This run uses the IHP SG13G2 PDK with a modified .lib file. The gates' delay, capacitance and power values were changed, so the results differ from those of the original IHP SG13G2. The other PDK files (.lef, .gds, wire RC) are unchanged.

[config.mk]
export PLATFORM = ihp-sg13g2
export DESIGN_NAME = fetch_unit
export DESIGN_NICKNAME = d
export VERILOG_FILES = /design/src/rtl/fetch_unit.sv
export SDC_FILE = /design/constraint.sdc
export NUM_CORES = 1
export LEC_CHECK = 0
export ABC_AREA = 1
export BUFFER_PORTS_ARGS = -buffer_cell sg13g2_buf_2
export CAP_MARGIN = 25
export CORE_MARGIN = 17
export CORE_UTILIZATION = 50
export CTS_CLUSTER_SIZE = 7
export DETAILED_ROUTE_END_ITERATION = 8
export LIB_FILES = /design/modified/sg13g2_stdcell_typ_1p20V_25C.lib
export PLACE_DENSITY = 0.84
export SLEW_MARGIN = 20
export SYNTH_ARGS = -nofsm -noshare
export SYNTH_HDL_FRONTEND = slang
export SYNTH_SLANG_ARGS = --single-unit
[constraint.sdc]
create_clock -name clk -period 5.2 [get_ports clk]
set_input_delay 0.52 -clock clk [delete_from_list [all_inputs] [get_ports clk]]
set_output_delay 0.52 -clock clk [all_outputs]
set_load 0.02 [all_outputs]
[src/rtl/fetch_unit.sv]
// Instruction fetch stage: single-outstanding imem requests feeding a small FIFO.
// Optional backward-taken branch prediction via FETCH_BTFN_PREDICT_EN.
module fetch_unit #(
  parameter logic [31:0] RESET_PC  = 32'h0000_0000,
  parameter int          BUF_DEPTH = 2
) (
  input  logic        clk,
  input  logic        nrst,
  input  logic        fd_en,
  input  logic        redirect_valid,
  input  logic [31:0] redirect_pc,
  output logic        imem_req,
  output logic [31:0] imem_addr,
  input  logic        imem_ack,
  input  logic        imem_rvalid,
  input  logic [31:0] imem_rdata,
  output logic [31:0] instr_out,
  output logic [31:0] pc_out,
  output logic        instr_valid,
  output logic        chng2nop,
  output logic        fetch_stall
);

  localparam int AW = (BUF_DEPTH > 2) ? 2 : 1;
  localparam logic [AW:0] DEPTH = (AW+1)'(BUF_DEPTH);

  typedef enum logic [1:0] {
    IDLE,
    REQ,
    WAIT,
    FLUSH
  } state_t;

  state_t        state;
  state_t        state_nxt;
  logic [31:0]   fetch_pc;
  logic [31:0]   next_pc;
  logic [31:0]   buf_instr [BUF_DEPTH];
  logic [31:0]   buf_pc    [BUF_DEPTH];
  logic [AW-1:0] rd_ptr;
  logic [AW-1:0] wr_ptr;
  logic [AW:0]   count;
  logic          c2n;
  logic          push;
  logic          pop;
  logic          unused_bits;

`ifdef FETCH_BTFN_PREDICT_EN
  logic [31:0] b_imm;
  logic        btfn;
  assign b_imm = {{20{imem_rdata[31]}}, imem_rdata[7],
                  imem_rdata[30:25], imem_rdata[11:8], 1'b0};
  assign btfn  = (imem_rdata[6:0] == 7'b1100011) && imem_rdata[31];
  assign next_pc = btfn ? fetch_pc + b_imm : fetch_pc + 32'd4;
`else
  assign next_pc = fetch_pc + 32'd4;
`endif

  assign unused_bits = ^{redirect_pc[1:0], next_pc[1:0]};

  assign push = (state == WAIT) && imem_rvalid && !redirect_valid;
  assign pop  = fd_en && instr_valid && !redirect_valid;

  assign instr_valid = (count != '0);
  assign fetch_stall = !instr_valid;
  assign instr_out   = instr_valid ? buf_instr[rd_ptr] : 32'h0000_0013;
  assign pc_out      = instr_valid ? buf_pc[rd_ptr] : fetch_pc;
  assign imem_req    = (state == REQ);
  assign imem_addr   = {fetch_pc[31:2], 2'b00};
  assign chng2nop    = c2n;

  always_ff @(posedge clk) begin
    if (!nrst) begin
      state    <= IDLE;
      fetch_pc <= RESET_PC;
      rd_ptr   <= '0;
      wr_ptr   <= '0;
      count    <= '0;
      c2n      <= 1'b0;
    end else begin
      state <= state_nxt;
      c2n   <= redirect_valid;
      if (redirect_valid) begin
        fetch_pc <= {redirect_pc[31:2], 2'b00};
        rd_ptr   <= '0;
        wr_ptr   <= '0;
        count    <= '0;
      end else begin
        if (push) begin
          fetch_pc <= {next_pc[31:2], 2'b00};
          wr_ptr   <= wr_ptr + AW'(1);
        end
        if (pop) begin
          rd_ptr <= rd_ptr + AW'(1);
        end
        count <= count + (AW+1)'(push) - (AW+1)'(pop);
      end
    end
  end

  // Entry PC is the request PC: fetch_pc only moves on push.
  always_ff @(posedge clk) begin
    if (push) begin
      buf_instr[wr_ptr] <= imem_rdata;
      buf_pc[wr_ptr]    <= fetch_pc;
    end
  end

  always_comb begin
    state_nxt = state;
    unique case (state)
      IDLE: begin
        if (!redirect_valid && count < DEPTH) begin
          state_nxt = REQ;
        end
      end
      REQ: begin
        if (redirect_valid) begin
          state_nxt = imem_ack ? FLUSH : IDLE;
        end else if (imem_ack) begin
          state_nxt = WAIT;
        end
      end
      WAIT: begin
        // A response landing with the redirect is itself the discard.
        if (redirect_valid) begin
          state_nxt = imem_rvalid ? IDLE : FLUSH;
        end else if (imem_rvalid) begin
          state_nxt = IDLE;
        end
      end
      FLUSH: begin
        if (imem_rvalid) begin
          state_nxt = IDLE;
        end
      end
    endcase
  end

endmodule

[ihp-sg13g2_excerpts/config.mk]
# Excerpt of ihp-sg13g2/config.mk
# The design's config.mk overrides what is set with ?=.
export DONT_USE_CELLS += \
sg13g2_lgcp_1 \
sg13g2_sighold \
sg13g2_slgcp_1 \
sg13g2_dfrbp_2
export IO_PLACER_V ?= Metal2
export IO_PLACER_H ?= Metal3
export CORE_MARGIN ?= 17.5
export PLACE_DENSITY ?= 0.65
export MIN_ROUTING_LAYER    ?= Metal2
export MAX_ROUTING_LAYER    ?= Metal5
[ihp-sg13g2_excerpts/tech.lef]
# Excerpt of ihp-sg13g2/lef/sg13g2_tech.lef
LAYER Metal2
  TYPE ROUTING ;
  DIRECTION VERTICAL ;
  PITCH 0.48 ;
  WIDTH 0.20 ;
END Metal2
LAYER Metal3
  TYPE ROUTING ;
  DIRECTION HORIZONTAL ;
  PITCH 0.42 ;
  WIDTH 0.20 ;
END Metal3
LAYER Metal4
  TYPE ROUTING ;
  DIRECTION VERTICAL ;
  PITCH 0.48 ;
  WIDTH 0.20 ;
END Metal4
LAYER Metal5
  TYPE ROUTING ;
  DIRECTION HORIZONTAL ;
  PITCH 0.42 ;
  WIDTH 0.20 ;
END Metal5
# Excerpt of ihp-sg13g2/lef/sg13g2_stdcell.lef
SITE CoreSite
  CLASS CORE ;
  SIZE 0.48 BY 3.78 ;
END CoreSite
[ihp-sg13g2_excerpts/setRC.tcl]
# Excerpt of ihp-sg13g2/setRC.tcl
# kohm/um and pF/um, for estimates until the routed wires are extracted.
set_layer_rc -layer Metal2 -resistance 2.53519E-03 -capacitance 1.69121E-04
set_layer_rc -layer Metal3 -resistance 1.54329E-03 -capacitance 1.82832E-04
set_layer_rc -layer Metal4 -resistance 6.31424E-04 -capacitance 1.66454E-04
set_layer_rc -layer Metal5 -resistance 6.84051E-04 -capacitance 8.57431E-05
set_wire_rc -signal -resistance 2.07259E-03 -capacitance 1.73072E-04
set_wire_rc -clock -resistance 2.48603E-03 -capacitance 1.44812E-04
[ihp-sg13g2_excerpts/modified/cells.lib]
/* modified .lib (not the original values) */
/* An excerpt, not the whole library; the values are the modified ones that the flow read. Cells:
   for some kinds of gate, the type with the most instances after synthesis (run 1). It also covers
   part of the worst setup path after synthesis (run 1). Some of that path's arcs have their delay
   table, with only the index points near the path's slews and loads. Further tables are examples,
   with their first few index points only. Everything else is left out. */
/* /design/modified/sg13g2_stdcell_typ_1p20V_25C.lib (modified) */
library (sg13g2_stdcell_typ_1p20V_25C) {
  delay_model : table_lookup;
  capacitive_load_unit (1,pf);
  leakage_power_unit : "1pW";
  time_unit : "1ns";
  voltage_unit : "1V";
  nom_voltage : 1.2;
  power_lut_template (POWER_7x7ds1) {
    variable_1 : input_transition_time;
    variable_2 : total_output_net_capacitance;
  }
  lu_table_template (TIMING_DELAY_7x7ds1) {
    variable_1 : input_net_transition;
    variable_2 : total_output_net_capacitance;
  }
  power_lut_template (passive_POWER_7x1ds1) {
    variable_1 : input_transition_time;
  }
  cell (sg13g2_a21oi_1) {
    area : 9.072;
    cell_leakage_power : 81.2787;
    pin (Y) {
      direction : "output";
      function : "!((A1*A2)+B1)";
      max_capacitance : 0.3;
      timing () {
        related_pin : "A1";
        timing_sense : negative_unate;
        timing_type : combinational;
        cell_rise (TIMING_DELAY_7x7ds1) {
          index_1 ("0.0186, 0.0966");
          index_2 ("0.001, 0.0234");
          values ( \
            "0.087253, 0.332388", \
            "0.135125, 0.392761" \
          );
        }
      }
      internal_power () {
        related_pin : "B1";
        rise_power (POWER_7x7ds1) {
          index_1 ("0.0186, 0.0966");
          index_2 ("0.001, 0.0234, 0.039");
          values ( \
            "0.00174178, 0.0020893, 0.00205724", \
            "0.00169561, 0.00189601, 0.00193331" \
          );
        }
      }
    }
    pin (A1) {
      direction : "input";
      capacitance : 0.00283308;
    }
    pin (A2) {
      direction : "input";
      capacitance : 0.00286652;
    }
    pin (B1) {
      direction : "input";
      capacitance : 0.00270559;
    }
  }
  cell (sg13g2_and2_1) {
    area : 9.072;
    cell_leakage_power : 125.225;
    pin (X) {
      direction : "output";
      function : "(A*B)";
      max_capacitance : 0.3;
      timing () {
        related_pin : "A";
        timing_sense : positive_unate;
        timing_type : combinational;
        cell_rise (TIMING_DELAY_7x7ds1) {
          index_1 ("0.0186, 0.0966, 0.174");
          index_2 ("0.001, 0.0234, 0.039");
          values ( \
            "0.0649715, 0.13238, 0.175209", \
            "0.0965175, 0.16488, 0.207635", \
            "0.117219, 0.186391, 0.229367" \
          );
        }
      }
    }
    pin (A) {
      direction : "input";
      capacitance : 0.00282224;
    }
    pin (B) {
      direction : "input";
      capacitance : 0.00281509;
    }
  }
  cell (sg13g2_buf_1) {
    area : 7.2576;
    cell_leakage_power : 87.1504;
    pin (X) {
      direction : "output";
      function : "A";
      max_capacitance : 0.3;
      timing () {
        related_pin : "A";
        timing_sense : positive_unate;
        timing_type : combinational;
        cell_rise (TIMING_DELAY_7x7ds1) {
          index_1 ("0.0186, 0.0966");
          index_2 ("0.001, 0.0234, 0.039");
          values ( \
            "0.05318, 0.123387, 0.170013", \
            "0.0887825, 0.159674, 0.206376" \
          );
        }
      }
    }
    pin (A) {
      direction : "input";
      capacitance : 0.00185598;
    }
  }
  cell (sg13g2_dfrbpq_1) {
    area : 48.9888;
    cell_leakage_power : 653.46;
    pin (Q) {
      direction : "output";
      function : "IQ";
      max_capacitance : 0.3;
      timing () {
        related_pin : "CLK";
        timing_sense : non_unate;
        timing_type : rising_edge;
        cell_rise (TIMING_DELAY_7x7ds1) {
          index_1 ("0.0186, 0.0966, 0.174");
          index_2 ("0.0234, 0.039");
          values ( \
            "0.407663, 0.487364", \
            "0.477852, 0.557767", \
            "0.52486, 0.604755" \
          );
        }
      }
    }
    pin (CLK) {
      direction : "input";
      capacitance : 0.00216035;
      internal_power () {
        rise_power (passive_POWER_7x1ds1) {
          index_1 ("0.0186, 0.0966, 0.174");
          values ( \
            "0.00706995, 0.00682272, 0.00683962" \
          );
        }
      }
    }
    pin (D) {
      direction : "input";
      capacitance : 0.0011073;
    }
    pin (RESET_B) {
      direction : "input";
      capacitance : 0.00396759;
    }
    ff (IQ,IQN) {
      clear : "RESET_B'";
      clocked_on : "CLK";
      next_state : "D";
    }
  }
  cell (sg13g2_inv_1) {
    area : 5.4432;
    cell_leakage_power : 86.9444;
    pin (Y) {
      direction : "output";
      function : "!(A)";
      max_capacitance : 0.3;
      timing () {
        related_pin : "A";
        timing_sense : negative_unate;
        timing_type : combinational;
        cell_rise (TIMING_DELAY_7x7ds1) {
          index_1 ("0.0186, 0.0966, 0.174");
          index_2 ("0.001, 0.0234");
          values ( \
            "0.0281736, 0.116309", \
            "0.0545718, 0.174509", \
            "0.0677592, 0.220611" \
          );
        }
      }
    }
    pin (A) {
      direction : "input";
      capacitance : 0.00243733;
    }
  }
  cell (sg13g2_nand2_1) {
    area : 7.2576;
    cell_leakage_power : 90.1826;
    pin (Y) {
      direction : "output";
      function : "!(A*B)";
      max_capacitance : 0.3;
    }
    pin (A) {
      direction : "input";
      capacitance : 0.00227988;
    }
    pin (B) {
      direction : "input";
      capacitance : 0.00235271;
    }
  }
  cell (sg13g2_nand2_2) {
    area : 10.8864;
    pin (Y) {
      direction : "output";
      function : "!(A*B)";
      max_capacitance : 0.6;
      timing () {
        related_pin : "A";
        timing_sense : negative_unate;
        timing_type : combinational;
        cell_fall (TIMING_DELAY_7x7ds1) {
          index_1 ("0.0966, 0.174, 0.3294");
          index_2 ("0.001, 0.0468");
          values ( \
            "0.0773761, 0.270117", \
            "0.0961304, 0.32729", \
            "0.121373, 0.417243" \
          );
        }
      }
      timing () {
        related_pin : "B";
        timing_sense : negative_unate;
        timing_type : combinational;
        cell_fall (TIMING_DELAY_7x7ds1) {
          index_1 ("0.174, 0.3294");
          index_2 ("0.001, 0.0468");
          values ( \
            "0.112455, 0.320708", \
            "0.139026, 0.403067" \
          );
        }
      }
    }
    pin (A) {
      direction : "input";
      capacitance : 0.00441738;
    }
    pin (B) {
      direction : "input";
      capacitance : 0.00451337;
    }
  }
  cell (sg13g2_nor2_1) {
    area : 7.2576;
    cell_leakage_power : 108.63;
    pin (Y) {
      direction : "output";
      function : "!(A+B)";
      max_capacitance : 0.3;
      internal_power () {
        related_pin : "B";
        rise_power (POWER_7x7ds1) {
          index_1 ("0.0186, 0.0966");
          index_2 ("0.001, 0.0234");
          values ( \
            "0.00251203, 0.00298187", \
            "0.00241821, 0.00269703" \
          );
        }
      }
    }
    pin (A) {
      direction : "input";
      capacitance : 0.00297987;
    }
    pin (B) {
      direction : "input";
      capacitance : 0.00286068;
    }
  }
  cell (sg13g2_nor2_2) {
    area : 10.8864;
    pin (Y) {
      direction : "output";
      function : "!(A+B)";
      max_capacitance : 0.3;
      timing () {
        related_pin : "B";
        timing_sense : negative_unate;
        timing_type : combinational;
        cell_rise (TIMING_DELAY_7x7ds1) {
          index_1 ("0.0966, 0.174");
          index_2 ("0.001, 0.0234");
          values ( \
            "0.0629336, 0.162555", \
            "0.0758181, 0.197168" \
          );
        }
        cell_fall (TIMING_DELAY_7x7ds1) {
          index_1 ("0.0186, 0.0966, 0.174, 0.3294");
          index_2 ("0.001, 0.0234, 0.039");
          values ( \
            "0.0241037, 0.0580847, 0.079367", \
            "0.0471326, 0.106201, 0.133517", \
            "0.0592698, 0.137694, 0.172635", \
            "0.0739052, 0.183432, 0.230025" \
          );
        }
      }
    }
    pin (A) {
      direction : "input";
      capacitance : 0.00568725;
    }
    pin (B) {
      direction : "input";
      capacitance : 0.00549223;
    }
  }
  cell (sg13g2_nor2b_2) {
    area : 12.7008;
    pin (Y) {
      direction : "output";
      function : "!(A+!B_N)";
      max_capacitance : 0.6;
      timing () {
        related_pin : "A";
        timing_sense : negative_unate;
        timing_type : combinational;
        cell_fall (TIMING_DELAY_7x7ds1) {
          index_1 ("0.0966, 0.174");
          index_2 ("0.001, 0.0468");
          values ( \
            "0.0479405, 0.149343", \
            "0.060294, 0.191729" \
          );
        }
      }
    }
    pin (A) {
      direction : "input";
      capacitance : 0.00555822;
    }
    pin (B_N) {
      direction : "input";
      capacitance : 0.00262686;
    }
  }
  cell (sg13g2_nor3_2) {
    area : 16.3296;
    pin (Y) {
      direction : "output";
      function : "!(A+B+C)";
      max_capacitance : 0.6;
      timing () {
        related_pin : "C";
        timing_sense : negative_unate;
        timing_type : combinational;
        cell_rise (TIMING_DELAY_7x7ds1) {
          index_1 ("0.0186, 0.0966, 0.174, 0.3294");
          index_2 ("0.001, 0.0468");
          values ( \
            "0.0564834, 0.309302", \
            "0.0848234, 0.345064", \
            "0.102225, 0.382407", \
            "0.126133, 0.454826" \
          );
        }
      }
    }
    pin (A) {
      direction : "input";
      capacitance : 0.0056445;
    }
    pin (B) {
      direction : "input";
      capacitance : 0.00563676;
    }
    pin (C) {
      direction : "input";
      capacitance : 0.00546041;
    }
  }
  cell (sg13g2_o21ai_1) {
    area : 9.072;
    cell_leakage_power : 84.8488;
    pin (Y) {
      direction : "output";
      function : "!((A1+A2)*B1)";
      max_capacitance : 0.3;
      timing () {
        related_pin : "A1";
        timing_sense : negative_unate;
        timing_type : combinational;
        cell_rise (TIMING_DELAY_7x7ds1) {
          index_1 ("0.0186, 0.0966");
          index_2 ("0.001, 0.0234, 0.039");
          values ( \
            "0.120983, 0.404765, 0.599081", \
            "0.17258, 0.463418, 0.658246" \
          );
        }
      }
    }
    pin (A1) {
      direction : "input";
      capacitance : 0.00273096;
    }
    pin (A2) {
      direction : "input";
      capacitance : 0.00270589;
    }
    pin (B1) {
      direction : "input";
      capacitance : 0.0025998;
    }
  }
  cell (sg13g2_tiehi) {
    area : 7.2576;
    cell_leakage_power : 58.0661;
    pin (L_HI) {
      direction : "output";
      function : "1";
    }
  }
  cell (sg13g2_xnor2_1) {
    area : 14.5152;
    cell_leakage_power : 278.517;
    pin (Y) {
      direction : "output";
      function : "!(A^B)";
      max_capacitance : 0.3;
      timing () {
        related_pin : "A";
        timing_sense : non_unate;
        timing_type : combinational;
        cell_rise (TIMING_DELAY_7x7ds1) {
          index_1 ("0.0186, 0.0966, 0.174");
          index_2 ("0.001, 0.0234");
          values ( \
            "0.0946492, 0.324362", \
            "0.142572, 0.380334", \
            "0.172342, 0.428679" \
          );
        }
      }
    }
    pin (A) {
      direction : "input";
      capacitance : 0.00511583;
    }
    pin (B) {
      direction : "input";
      capacitance : 0.00463036;
    }
  }
}
# results with the modified .lib
**Word level (Yosys, flattened, before mapping)**

Memory sizes are Yosys's and may differ from the RTL's. A register that Yosys moved wholly into a read port is not among the register bits.
Cells that the tools add are included.

- $add $sub $neg: 5
- Multiply operators: 0
- Div/mod/pow operators: 0
- $lt $le $gt $ge: 1
- Equality and inequality tests: 5
- Shift operators: 0
- Multiplexer cells: 18
- Bitwise operators: 1
- Reduce and logical (&&, ||, !) cells: 12

Operators by type and width:

| cell | number |
|---|---|
| 2-to-1 mux 32 bit | 4 |
| adder 32 x 3 -> 32 bit, second input constant | 1 |
| 2-to-1 mux 2 bit | 7 |
| one-hot mux 2 bit (4 select lines) | 1 |
| 2-to-1 mux 1 bit | 6 |
| logical AND 1 bit | 5 |
| == test 2 bit, second input constant | 2 |
| nonzero test 2 bit | 2 |
| inequality test 3 x 2 -> 1 bit, second input constant | 1 |
| adder 1 bit, second input constant | 2 |
| adder 2 x 1 -> 2 bit | 1 |
| == test 2 x 1 -> 1 bit, second input constant | 1 |
| zero test 1 bit | 2 |
| zero test 2 bit | 1 |
| < comparator 2 bit, second input constant | 1 |
| inequality test 2 bit, second input constant | 1 |
| AND reduction 2 bit | 1 |
| OR reduction 2 bit | 1 |
| subtractor 2 x 1 -> 2 bit | 1 |
| NOT 1 bit | 1 |

- Bits in registers: 37
- Bits in latches: 0
- RAM bits: 124
- Bits in read-only memories: 0
- Input port bits: 70
- Output and inout port bits: 100
- Logic and storage cells: 50
- Memories kept: 2

Memories:

| memory | words | width | read ports | clocked after Yosys merged registers in | wr ports | line | RTL |
|---|---|---|---|---|---|---|---|
| buf_instr | 2 | 32 | 1 | 1 | 1 | 38 | `logic [31:0] buf_instr [BUF_DEPTH];` |
| buf_pc | 2 | 30 | 1 | 1 | 1 | 39 | `logic [31:0] buf_pc [BUF_DEPTH];` |

**Depth between registers and ports, before layout**

Gate-level depths: netlist (run 1).

- Depth in word-level cells: 5
- Depth in mapped cells: 18
- Gate-level depth less buffers: 18

**Worst setup path before layout (run 1)**

No wires, ideal clock.

- Path kind: reg2reg
- From: reg fetch_pc[3]
- To: reg fetch_pc[31]
- Setup time: 0.220 ns
- Arrival time: 3.385 ns
- Required time: 4.980 ns
- Slack: 1.595 ns
- Stages on the path, launching flop included: 19
- Buffers on the path: 0
- Period minus slack after synthesis: 3.605 ns
- Cell sequence: dfrbpq_1 > nand2_2 > nor3_2 > nand3_1 > nor3_2 > nand3_1 > nor3_2 > nand3_1 > nor3_2 > nand3_1 > nor3_2 > nand3_1 > nor3_2 > nand2_2 > nor2_2 > nor2_2 > nor3_2 > nor2b_2 > nor2b_2

- Longest elaborated chain between the ends: 3

Ends and longest elaborated chain:

| item | line | RTL |
|---|---|---|
| start, declared | 36 | `logic [31:0] fetch_pc;` |
| start signal, assigned | 84 | `fetch_pc <= {redirect_pc[31:2], 2'b00};` |
| start signal, assigned | 90 | `fetch_pc <= {next_pc[31:2], 2'b00};` |
| adder 32 x 3 -> 32 bit | 56 | `assign next_pc = fetch_pc + 32'd4;` |
| 2-to-1 mux 32 bit | 89 | `if (push) begin` |
| 2-to-1 mux 32 bit | 83 | `if (redirect_valid) begin` |

No other way between the ends. The select of a mux whose other input is x is not followed.
A chain may end at the register's enable or synchronous reset.

**Worst setup path after layout (run 1)**

Ends and elaborated chain as after synthesis.

**The excerpt's cells in the synthesized netlist (run 1)**

Cells by type:

| library cell | number | area (um^2) |
|---|---|---|
| nor2_1 | 262 | 1901.5 |
| dfrbpq_1 | 162 | 7936.2 |
| a21oi_1 | 157 | 1424.3 |
| inv_1 | 80 | 435.5 |
| buf_1 | 68 | 493.5 |
| nand2_1 | 42 | 304.8 |
| nor3_2 | 9 | 147.0 |
| and2_1 | 6 | 54.4 |
| nand2_2 | 3 | 32.7 |
| nor2_2 | 3 | 32.7 |
| o21ai_1 | 3 | 27.2 |
| xnor2_1 | 2 | 29.0 |
| nor2b_2 | 2 | 25.4 |
| tiehi | 1 | 7.3 |
| types not in the excerpt (10) | 142 | 1477.4 |
| total | 942 | 14328.8 |

**Worst setup path after synthesis (run 1), arc by arc**

No wires, ideal clock.

- Path kind: reg2reg
- Launch clock arrival: 0.0000 ns

Arcs:

| library cell | timing arc | edge in and out | input slew (ns) | fanout | output load (pF) | arc delay (ns) | output arrival (ns) |
|---|---|---|---|---|---|---|---|
| dfrbpq_1 | CLK -> Q | rise -> rise | 0.0000 | 4 | 0.0301 | 0.4253 | 0.4253 |
| nand2_2 | B -> Y | rise -> fall | 0.2394 | 4 | 0.0139 | 0.1890 | 0.6143 |
| nor3_2 | C -> Y | fall -> rise | 0.1337 | 4 | 0.0109 | 0.1514 | 0.7657 |
| nand3_1 | A -> Y | rise -> fall | 0.1453 | 3 | 0.0105 | 0.2339 | 0.9997 |
| nor3_2 | C -> Y | fall -> rise | 0.2187 | 4 | 0.0105 | 0.1701 | 1.1698 |
| nand3_1 | A -> Y | rise -> fall | 0.1568 | 3 | 0.0105 | 0.2397 | 1.4095 |
| nor3_2 | C -> Y | fall -> rise | 0.2179 | 4 | 0.0105 | 0.1699 | 1.5794 |
| nand3_1 | A -> Y | rise -> fall | 0.1567 | 3 | 0.0105 | 0.2396 | 1.8191 |
| nor3_2 | C -> Y | fall -> rise | 0.2179 | 4 | 0.0105 | 0.1699 | 1.9890 |
| nand3_1 | A -> Y | rise -> fall | 0.1567 | 3 | 0.0108 | 0.2439 | 2.2329 |
| nor3_2 | C -> Y | fall -> rise | 0.2223 | 4 | 0.0110 | 0.1742 | 2.4072 |
| nand3_1 | A -> Y | rise -> fall | 0.1610 | 3 | 0.0105 | 0.2418 | 2.6489 |
| nor3_2 | C -> Y | fall -> rise | 0.2186 | 4 | 0.0149 | 0.1981 | 2.8470 |
| nand2_2 | A -> Y | rise -> fall | 0.1871 | 3 | 0.0128 | 0.1595 | 3.0065 |
| nor2_2 | B -> Y | fall -> rise | 0.1222 | 2 | 0.0113 | 0.1162 | 3.1227 |
| nor2_2 | B -> Y | rise -> fall | 0.0981 | 1 | 0.0053 | 0.0588 | 3.1815 |
| nor3_2 | C -> Y | fall -> rise | 0.0699 | 1 | 0.0057 | 0.1016 | 3.2831 |
| nor2b_2 | A -> Y | rise -> fall | 0.0973 | 1 | 0.0054 | 0.0578 | 3.3409 |
| nor2b_2 | A -> Y | fall -> rise | 0.0376 | 1 | 0.0011 | 0.0440 | 3.3849 |

- Arrival time: 3.3849 ns
- Required time: 4.9796 ns
- Slack: 1.5948 ns

# results with the modified .lib
==> metrics.txt, run 1 <==
first-pass GRT wire length=47200 um; CP Data Arrival Time=4.34 ns; Final Cycle Share=approximately four fifths; Worst Path Required=5.34 ns; Max Clock Freq=between 0.2 and 0.25 GHz; CTS tree=built; Setup TNS Final=0 ns; CTS Sinks=162; IO Count=170; Final setup violation count=0; fin area=18700 um^2; Final Non-Filler Cells=between 1000 and 1500; ranking of synthesized cells by area=dfrbpq_1, nor2_1, a21oi_1; NumNets Final=1412; Synth top area share=55.4%; Startpoint Class=register; Site Rows=44; synth warn=1; pins over their fanout limit=1; router iterations before antenna repair=4; CP most frequent cell=nor3_2; number of DRC markers in iteration 0=416; Crit Path Category=register to register; remaining global-route overflow=0; Buffers on Ports=163; Largest delay share family, worst path=simple AND/OR/NAND/NOR gates; Hold Fails Final Rpt=0; post-synth cell types=24; area of the multi-input gates=5420 um^2; tap cells=0; CORE AREA=28100 um^2; CTS Buf Count=49; Post-CTS Repair Setup Buffers=0; GRT Util Overall=9.64%; largest net degree at the start of global routing=17; Design Power=2.71 mW; Area growth syn-to-layout=30.3%; fin. max-slew vios=0; PD cells=145 nW/um^2; Worst Path Buf+Inv=0; DRC Markers=0; leak pwr=714 nW; max-cap violations=0; H-tree level count=5; overall routed net length=~30000 um; slew margin rel.=71.5%; Synth Cell Area=14300 um^2; Syn Inst Count=942; DP HPWL=22900 um; initial antenna violation count=0; Syn Area/Cell=15.2 um^2; Synth area leader=dfrbpq_1; #FFs+latches synth=162; Vias/cell=5.36; routed length per instance=between 20 and 25 um; clk buf depth=3; Slew @ Worst Pin=0.714 ns; die area=41300 um^2; VDD IR max=4.63 mV; Ant. Diodes=0; Via Count=7199; die height=203 um; vias in the first global route=roughly 7500; Reg clk slew, reported paths=0.03 ns; fill count=1383; Clock Tree Root=buf_8; Layout Skew=0.00453 ns; remaining antenna violation count=0; Placed Instance Area=17200 um^2; status=finished with violations; die width=203 um; violated checks=max-fanout violations; sequential area share after synthesis=55.4%; slowest stage delay, CP=0.38 ns; Initial Util=51.0%; hold_buf cts=0; register area=7940 um^2; RSZ-0062 raised after global routing=no; Worst setup EP type=register; fraction of layout cells with a size suffix above 1=17.4%; Worst path slowest cell=dfrbpq_1; Worst Hold Class=input port to register; Post-Place Cells=1291; GPL Wtd Cong=0.527; CTS resizes=0; critical path cell sequence=nand2_2 -> nor3_2 -> nand3_1 -> nor3_2 -> nand3_1 -> nor3_2 -> nand3_1 -> nor3_2 -> nand3_1 -> nor3_2 -> nand3_1 -> nor3_2 -> nand2_2 -> nor2_2 -> nor2_2 -> nor3_2 -> nor2b_2 -> nor2b_2; Critical Path Fanout Max=4; Clock Latency Late Sink=~0.37 ns; min Tclk post-route=4.19 ns
## routing by layer
| layer | up-vias | track usage, % | routed length [um] |
|---|---|---|---|
| Metal5 | - | 0 | 0 |
| Metal4 | 0 | 0.172 | 877 |
| Metal3 | 128 | 15.2 | 13100 |
| Metal2 | 3187 | 24.2 | 15600 |
| Metal1 | 3884 | - | - |
## cell usage in the layout (no fill, tap or decap), drive strengths merged
cell	instances
nand3b	1
xor2	1
nor2	265
a221oi	23
buf	305
tiehi	162
nor2b	8
and2	6
a22oi	35
nor3	71
tielo	4
inv	83
dfrbpq	162
nand3	9
o21ai	3
xnor2	2
nand2	45
a21oi	157
## report_power, final
part | total, mW | switching (mW) | internal [mW]
Sequential | 1.33 | 0.0686 | 1.26
Clock | 1.11 | 0.352 | 0.760
Combinational | 0.272 | 0.159 | 0.113
## registers in the layout (all words and copies together) (netlist names), named ones only
signal     count
buf_instr     64
wr_ptr         1
buf_pc        60
fetch_pc      30
count          2
chng2nop       1
rd_ptr         1
state          2
## worst register-to-register path, stage delays in order, from the launching register on
cell and delay [ns]:
dfrbpq_1 0.38, nand2_2 0.19, nor3_2 0.19, nand3_1 0.29, nor3_2 0.20, nand3_1 0.28, nor3_2 0.22, nand3_1 0.30
nor3_2 0.20, nand3_1 0.32, nor3_2 0.24, nand3_1 0.32, nor3_2 0.24, nand2_2 0.19, nor2_2 0.13, nor2_2 0.06
nor3_2 0.11, nor2b_2 0.07, nor2b_2 0.05
## synthesized netlist by cell type
master	number
nor2_1	262
dfrbpq_1	162
a21oi_1	157
inv_1	80
buf_1	68
nor3_1	62
nand2_1	42
a22oi_1	35
a221oi_1	23
nand3_1	9
nor3_2	9
and2_1	6
nor2b_1	6
inv_2	3
nand2_2	3
nor2_2	3
o21ai_1	3
nor2b_2	2
xnor2_1	2
buf_2	1
nand3b_1	1
tiehi	1
tielo	1
xor2_1	1
## kinds of logic (layout without fill, tap and decap cells)
kind of cell / Yosys count / after routing / synth area share [%]
AND/OR/NAND/NOR: 405 / 405 / 22.4
AO/OA/AOI/OAI: 218 / 218 / 15.1
flip-flops: 162 / 162 / 55.4
buffers and inverters: 152 / 388 / 6.70
XOR/XNOR: 3 / 3 / 0.304
other: 2 / 166 / 0.101
## path summary, 6_finish.rpt
check / from / end / slack [ns] / cells after the start
max: fetch_pc[3]$_SDFFE_PN0P_ / fetch_pc[31]$_SDFFE_PN0P_ / 1.01 / 18
min: nrst / fetch_pc[31]$_SDFFE_PN0P_ / 0.42 / 2
max reg2reg: fetch_pc[3]$_SDFFE_PN0P_ / fetch_pc[31]$_SDFFE_PN0P_ / 1.01 / 18
min reg2reg: buf_pc[0][2]$_DFFE_PP_ / buf_pc[0][2]$_DFFE_PP_ / 0.54 / 2
## final cells by class
type                       count  area share [%]
clock buffer                  51            8.15
inverter                      83            2.45
multi-input combinational    626            29.0
sequential                   162            42.5
tie                          166            6.45
timing repair buffer         254            11.5
## stage by stage
| stage | hold WS (ns) | utilization, % | worst slack [ns] |
|---|---|---|---|
| final | 0.417 | 66.5 | 1.01 |
| after global routing | 0.387 | 66.5 | 0.474 |
| after global placement | 0.520 | 61.1 | 1.27 |
| after detailed placement | 0.525 | 61.1 | 1.08 |
| after floorplan | 0.501 | - | 1.59 |
| after CTS | 0.396 | 66.5 | 1.04 |
(Power assumes the default switching activity.)
==> inputs of run 2 (changes only) <==
Clock period 5.2 ns to 3.92 ns, I/O delays scaled along.
# results with the modified .lib
==> metrics.txt, run 2 (same netlist as run 1, synthesis figures left out) <==
fill count=1355 (-2.0%); DP HPWL=23400 um (+2.2%); Crit Path Category=register to register; CP most frequent cell=nor3_2; initial antenna violation count=0 (unchanged); overall routed net length=30700 um (+4.0%); Worst Path Required=4.06 ns (-1.28 ns); Startpoint Class=register; first-pass GRT wire length=48700 um (+3.1%); Metal2 WL=16400 um (+5.3%); RSZ-0062 raised after global routing=yes; CTS Buf Count=49 (unchanged); tap cells=0 (unchanged); Site Rows=44 (unchanged); Final setup violation count=0 (unchanged); slowest stage delay, CP=0.34 ns (-0.04 ns); GRT Util Overall=9.95% (+0.31 points); min Tclk post-route=3.81 ns (-0.386 ns); slew margin rel.=78.7% (+7.2 points); CP Data Arrival Time=3.95 ns (-0.39 ns); routed length per instance=22.4 um (+2.0%); H-tree level count=5 (unchanged); Buffers on Ports=163 (unchanged); Post-Place Cells=1294 (+0.23%); most frequent cells in the layout=nor2_1, buf_2, tiehi; Vias/cell=5.46 (+1.7%); status=finished with violations; worst slack, placed=-0.122 ns (-1.20 ns); pins over their fanout limit=1 (unchanged); Final Non-Filler Cells=1369 (+2.0%); Largest regs=buf_instr x64, buf_pc x60, fetch_pc x30; Placed Instance Area=17200 um^2 (+0.16%); PD cells=190 nW/um^2 (+31%); CORE AREA=28100 um^2 (unchanged); die height=203 um (unchanged); NumNets Final=1439 (+1.9%); die area=41300 um^2 (unchanged); Slew @ Worst Pin=0.535 ns (-0.180 ns); leak pwr=703 nW (-1.6%); Area growth syn-to-layout=31.9%; remaining antenna violation count=0 (unchanged); Metal3 WL post-DR=13400 um (+2.7%); GPL Wtd Cong=0.529 (+0.47%); commonest non-fill, non-tap cell in the layout=nor2_1; fraction of layout cells with a size suffix above 1=17.9% (+0.46 points); Setup TNS Final=0 ns (unchanged); WHS=0.288 ns (-0.130 ns); Worst setup EP type=register; die width=203 um (unchanged); Metal4 WL=866 um (-1.3%); Clock Tree Root=buf_8; Finished Core Util=67.3% (+0.80 points); Worst Hold Class=input port to register; max-cap violations=0 (unchanged); CTS Sinks=162 (unchanged); setup ws final=0.115 ns (-0.894 ns); Layout Skew=0.00707 ns (+0.00254 ns); Worst path slowest cell=dfrbpq_2; fin. max-slew vios=0 (unchanged); Ant. Diodes=0 (unchanged); VDD IR max=8.97 mV (+94%); remaining global-route overflow=0 (unchanged); Hold Fails Final Rpt=0 (unchanged); Critical Path Fanout Max=4 (unchanged); Design Power=3.60 mW (+33%); clk buf depth=3 (unchanged); largest net degree at the start of global routing=17 (unchanged); violated checks=max-fanout violations; Final Cycle Share=97.1% (+16 points); max reg flops=64 (unchanged); Reg with most FFs=buf_instr; DRC Markers=0 (unchanged); hold_buf cts=0 (unchanged); IO Count=170 (unchanged); Via Count=7468 (+3.7%); vias in the first global route=7652 (+2.0%); fin area=18900 um^2 (+1.2%); critical path cell sequence=nand2_2 -> nor3_2 -> nand3_1 -> nor3_2 -> nand3_1 -> nor3_2 -> nand3_1 -> buf_2 -> nor3_2 -> nand3_1 -> buf_2 -> nor3_2 -> nand3_1 -> buf_2 -> nor3_2 -> nand2_2 -> nor2_2 -> buf_1 -> nor3_2 -> nor2b_1 -> nor2_1; Clock Latency Late Sink=0.37 ns (about the same); router iterations before antenna repair=4 (unchanged); Initial Util=51.0% (unchanged); Max Clock Freq=0.263 GHz (+10%); Reg clk slew, reported paths=0.03 ns (about the same); number of DRC markers in iteration 0=382 (-8.2%); CTS tree=built
run 2: cell type report:
| type | instances | area, um^2 | share of cell area, % |
|---|---|---|---|
| Sequential cell | 162 | 7940 | 42.0 |
| Multi-Input combinational cell | 626 | 5430 | 28.7 |
| Tie cell | 166 | 1200 | 6.37 |
| Inverter | 83 | 463 | 2.45 |
| Timing Repair Buffer | 281 | 2350 | 12.4 |
| Clock buffer | 51 | 1520 | 8.05 |
run 2: per-layer routing:
layer / vias to the layer above / track usage (%) / part of all wire (%)
Metal5: - / 0 / 0.065
Metal4: 2 / 0 / 2.8
Metal3: 154 / 15.6 / 44
Metal2: 3376 / 25.3 / 53
Metal1: 3936 / - / -
run 2: worst max-delay path, delay by kind of cell, from the launching register on:
| family | cells | cell delay, ns |
|---|---|---|
| DFF | 1 | 0.34 |
| buffers and inverters | 4 | 0.51 |
| and+or+nand+nor | 17 | 2.75 |
run 2: path summary, 6_finish.rpt:
kind / startpoint / to / slack (ns) / cells after the start
setup / recovery: fetch_pc[2]$_SDFFE_PN0P_ / fetch_pc[30]$_SDFFE_PN0P_ / 0.11 / 21
hold / removal: nrst / fetch_pc[31]$_SDFFE_PN0P_ / 0.29 / 2
setup reg to reg: fetch_pc[2]$_SDFFE_PN0P_ / fetch_pc[30]$_SDFFE_PN0P_ / 0.11 / 21
hold reg to reg: buf_pc[0][12]$_DFFE_PP_ / buf_pc[0][12]$_DFFE_PP_ / 0.54 / 2
run 2: power breakdown:
part           switching [mW]  internal, mW
clock network           0.463          1.01
logic                   0.215         0.151
registers              0.0900          1.67
run 2: timing repair:
action                     4_1_cts  5_1_grt
pin swaps                        1       14
hold endpoints to repair         0        0
setup buffers                    4       20
resized for setup                0        8
setup endpoints to repair        5        8
==> inputs of run 3 (changes only) <==
Settings changed: CELL_PAD_IN_SITES_DETAIL_PLACEMENT set to 1, CELL_PAD_IN_SITES_GLOBAL_PLACEMENT set to 1, CORE_UTILIZATION 50 to 43, PLACE_DENSITY 0.84 to 0.9.
# results with the modified .lib
==> metrics.txt, run 3 (same netlist as run 1, synthesis figures left out) <==
Post-Place Cells=1293 (-0.077%); fill count=2291 (+69%); CTS Buf Count=49 (unchanged); max reg flops=64 (unchanged); Initial Util=44.3% (-6.7 points); slowest stage delay, CP=0.35 ns (about the same); leak pwr=794 nW (+13%); Setup TNS Final=0 ns (unchanged); Clock Tree Root=buf_8; status=finished with violations; Area growth syn-to-layout=32.3%; worst slack, placed=-0.359 ns (-0.237 ns); Largest regs=buf_instr x64, buf_pc x60, fetch_pc x30; Via Count=7639 (+2.3%); Clock Latency Late Sink=0.37 ns (about the same); DP HPWL=26600 um (+13%); critical path cell sequence=nand2_2 -> nor3_2 -> nand3_1 -> nor3_2 -> nand3_1 -> buf_2 -> nor3_2 -> nand3_1 -> buf_2 -> nor3_2 -> nand3_1 -> buf_2 -> nor3_2 -> nand3_1 -> buf_2 -> nor3_2 -> nand2_2 -> nor2_2 -> buf_2 -> nor3_2 -> nor2b_1 -> nor2_1; Max Clock Freq=0.263 GHz (about the same); VDD IR max=3.06 mV (-66%); hold_buf cts=0 (unchanged); slew margin rel.=79.0% (+0.30 points); Final Cycle Share=97.1% (about the same); GPL Wtd Cong=0.535 (+1.1%); CTS Sinks=162 (unchanged); NumNets Final=1446 (+0.49%); Crit Path Category=register to register; CTS tree=built; most frequent cells in the layout=nor2_1, buf_2, tiehi; Worst Path Required=4.06 ns (about the same); WHS=0.291 ns (+0.00285 ns); CP Data Arrival Time=3.95 ns (about the same); Reg clk slew, reported paths=0.03 ns (about the same); Site Rows=47 (+6.8%); Worst path slowest cell=dfrbpq_2; clk buf depth=3 (unchanged); pins over their fanout limit=1 (unchanged); setup ws final=0.114 ns (-0.000851 ns); GRT Util Overall=9.89% (-0.058 points); die width=217 um (+6.5%); overall routed net length=35400 um (+15%); PD cells=192 nW/um^2 (+0.62%); Hold Fails Final Rpt=0 (unchanged); IO Count=170 (unchanged); Buffers on Ports=163 (unchanged); CORE AREA=32300 um^2 (+15%); Ant. Diodes=0 (unchanged); Final Non-Filler Cells=1376 (+0.51%); CP most frequent cell=nor3_2; remaining global-route overflow=0 (unchanged); Final setup violation count=0 (unchanged); min Tclk post-route=3.81 ns (+0.000851 ns); vias in the first global route=8057 (+5.3%); commonest non-fill, non-tap cell in the layout=nor2_1; die height=217 um (+6.5%); first-pass GRT wire length=55000 um (+13%); Placed Instance Area=17200 um^2 (about the same); routed length per instance=25.7 um (+15%); Slew @ Worst Pin=0.527 ns (-0.00743 ns); router iterations before antenna repair=4 (unchanged); fraction of layout cells with a size suffix above 1=17.9% (-0.018 points); tap cells=0 (unchanged); largest net degree at the start of global routing=17 (unchanged); Worst setup EP type=register; DRC Markers=0 (unchanged); Reg with most FFs=buf_instr; Startpoint Class=register; Layout Skew=0.00477 ns (-0.00230 ns); initial antenna violation count=0 (unchanged); H-tree level count=5 (unchanged); Worst Hold Class=input port to register; die area=46900 um^2 (+13%); Vias/cell=5.55 (+1.8%); number of DRC markers in iteration 0=391 (+2.4%); Critical Path Fanout Max=4 (unchanged); fin. max-slew vios=0 (unchanged); violated checks=max-fanout violations; max-cap violations=0 (unchanged); fin area=19000 um^2 (+0.28%); remaining antenna violation count=0 (unchanged)
run 3: cell types whose count changed in the layout (fill, tap and decap cells not counted), sizes merged:
cell,change
buf,+7
run 3: metal layers:
| layer | share of wire [%] | vias to the layer above | track usage, % | wire, um |
|---|---|---|---|---|
| Metal2 | 55 | 3534 | 25.9 | 19500 |
| Metal4 | 2.8 | 0 | 0 | 1000 |
| Metal1 | - | 3950 | - | - |
| Metal5 | 0 | - | 0 | 0 |
| Metal3 | 42 | 155 | 14.9 | 14900 |
run 3: final cells by class:
cell class,instances,area [um^2],area share [%]
inverter,83,463,2.44
timing repair buffer,288,2400,12.6
clock buffer,51,1520,8.03
multi-input combinational,626,5430,28.6
sequential,162,7940,41.9
tie,166,1200,6.36
run 3: final timing paths:
check / from / end / slack [ns] / depth (start not counted)
worst max-delay path: fetch_pc[2]$_SDFFE_PN0P_ / fetch_pc[30]$_SDFFE_PN0P_ / 0.11 / 22
worst min-delay path: nrst / fetch_pc[31]$_SDFFE_PN0P_ / 0.29 / 2
worst max register to register: fetch_pc[2]$_SDFFE_PN0P_ / fetch_pc[30]$_SDFFE_PN0P_ / 0.11 / 22
worst min register to register: buf_instr[0][1]$_DFFE_PP_ / buf_instr[0][1]$_DFFE_PP_ / 0.54 / 2
run 3: per-stage QoR:
stage	power (mW)	util, %
2_1_floorplan	2.00	-
3_3_place_gp	2.10	53.1
3_5_place_dp	2.14	53.1
4_1_cts	3.64	58.0
5_1_grt	3.80	58.7
6_report	3.63	58.7
run 3: what timing repair did:
action / in CTS / in global routing
pin swaps: 4 / 13
setup endpoints to repair: 7 / 8
gates resized for setup: 0 / 11
setup buffers: 8 / 24
run 3: worst max-delay path, delay by kind of cell, from the launching register on:
| kind | cells | cell delay [ns] |
|---|---|---|
| AND/OR/NAND/NOR | 17 | 2.57 |
| buffers and inverters | 5 | 0.65 |
| flip-flops | 1 | 0.35 |
run 3: report_power, final:
group / total, mW / internal [mW] / switching [mW]
registers: 1.77 / 1.67 / 0.0957
clock network: 1.49 / 1.01 / 0.479
logic: 0.376 / 0.151 / 0.225
total: 3.63 / 2.83 / 0.800
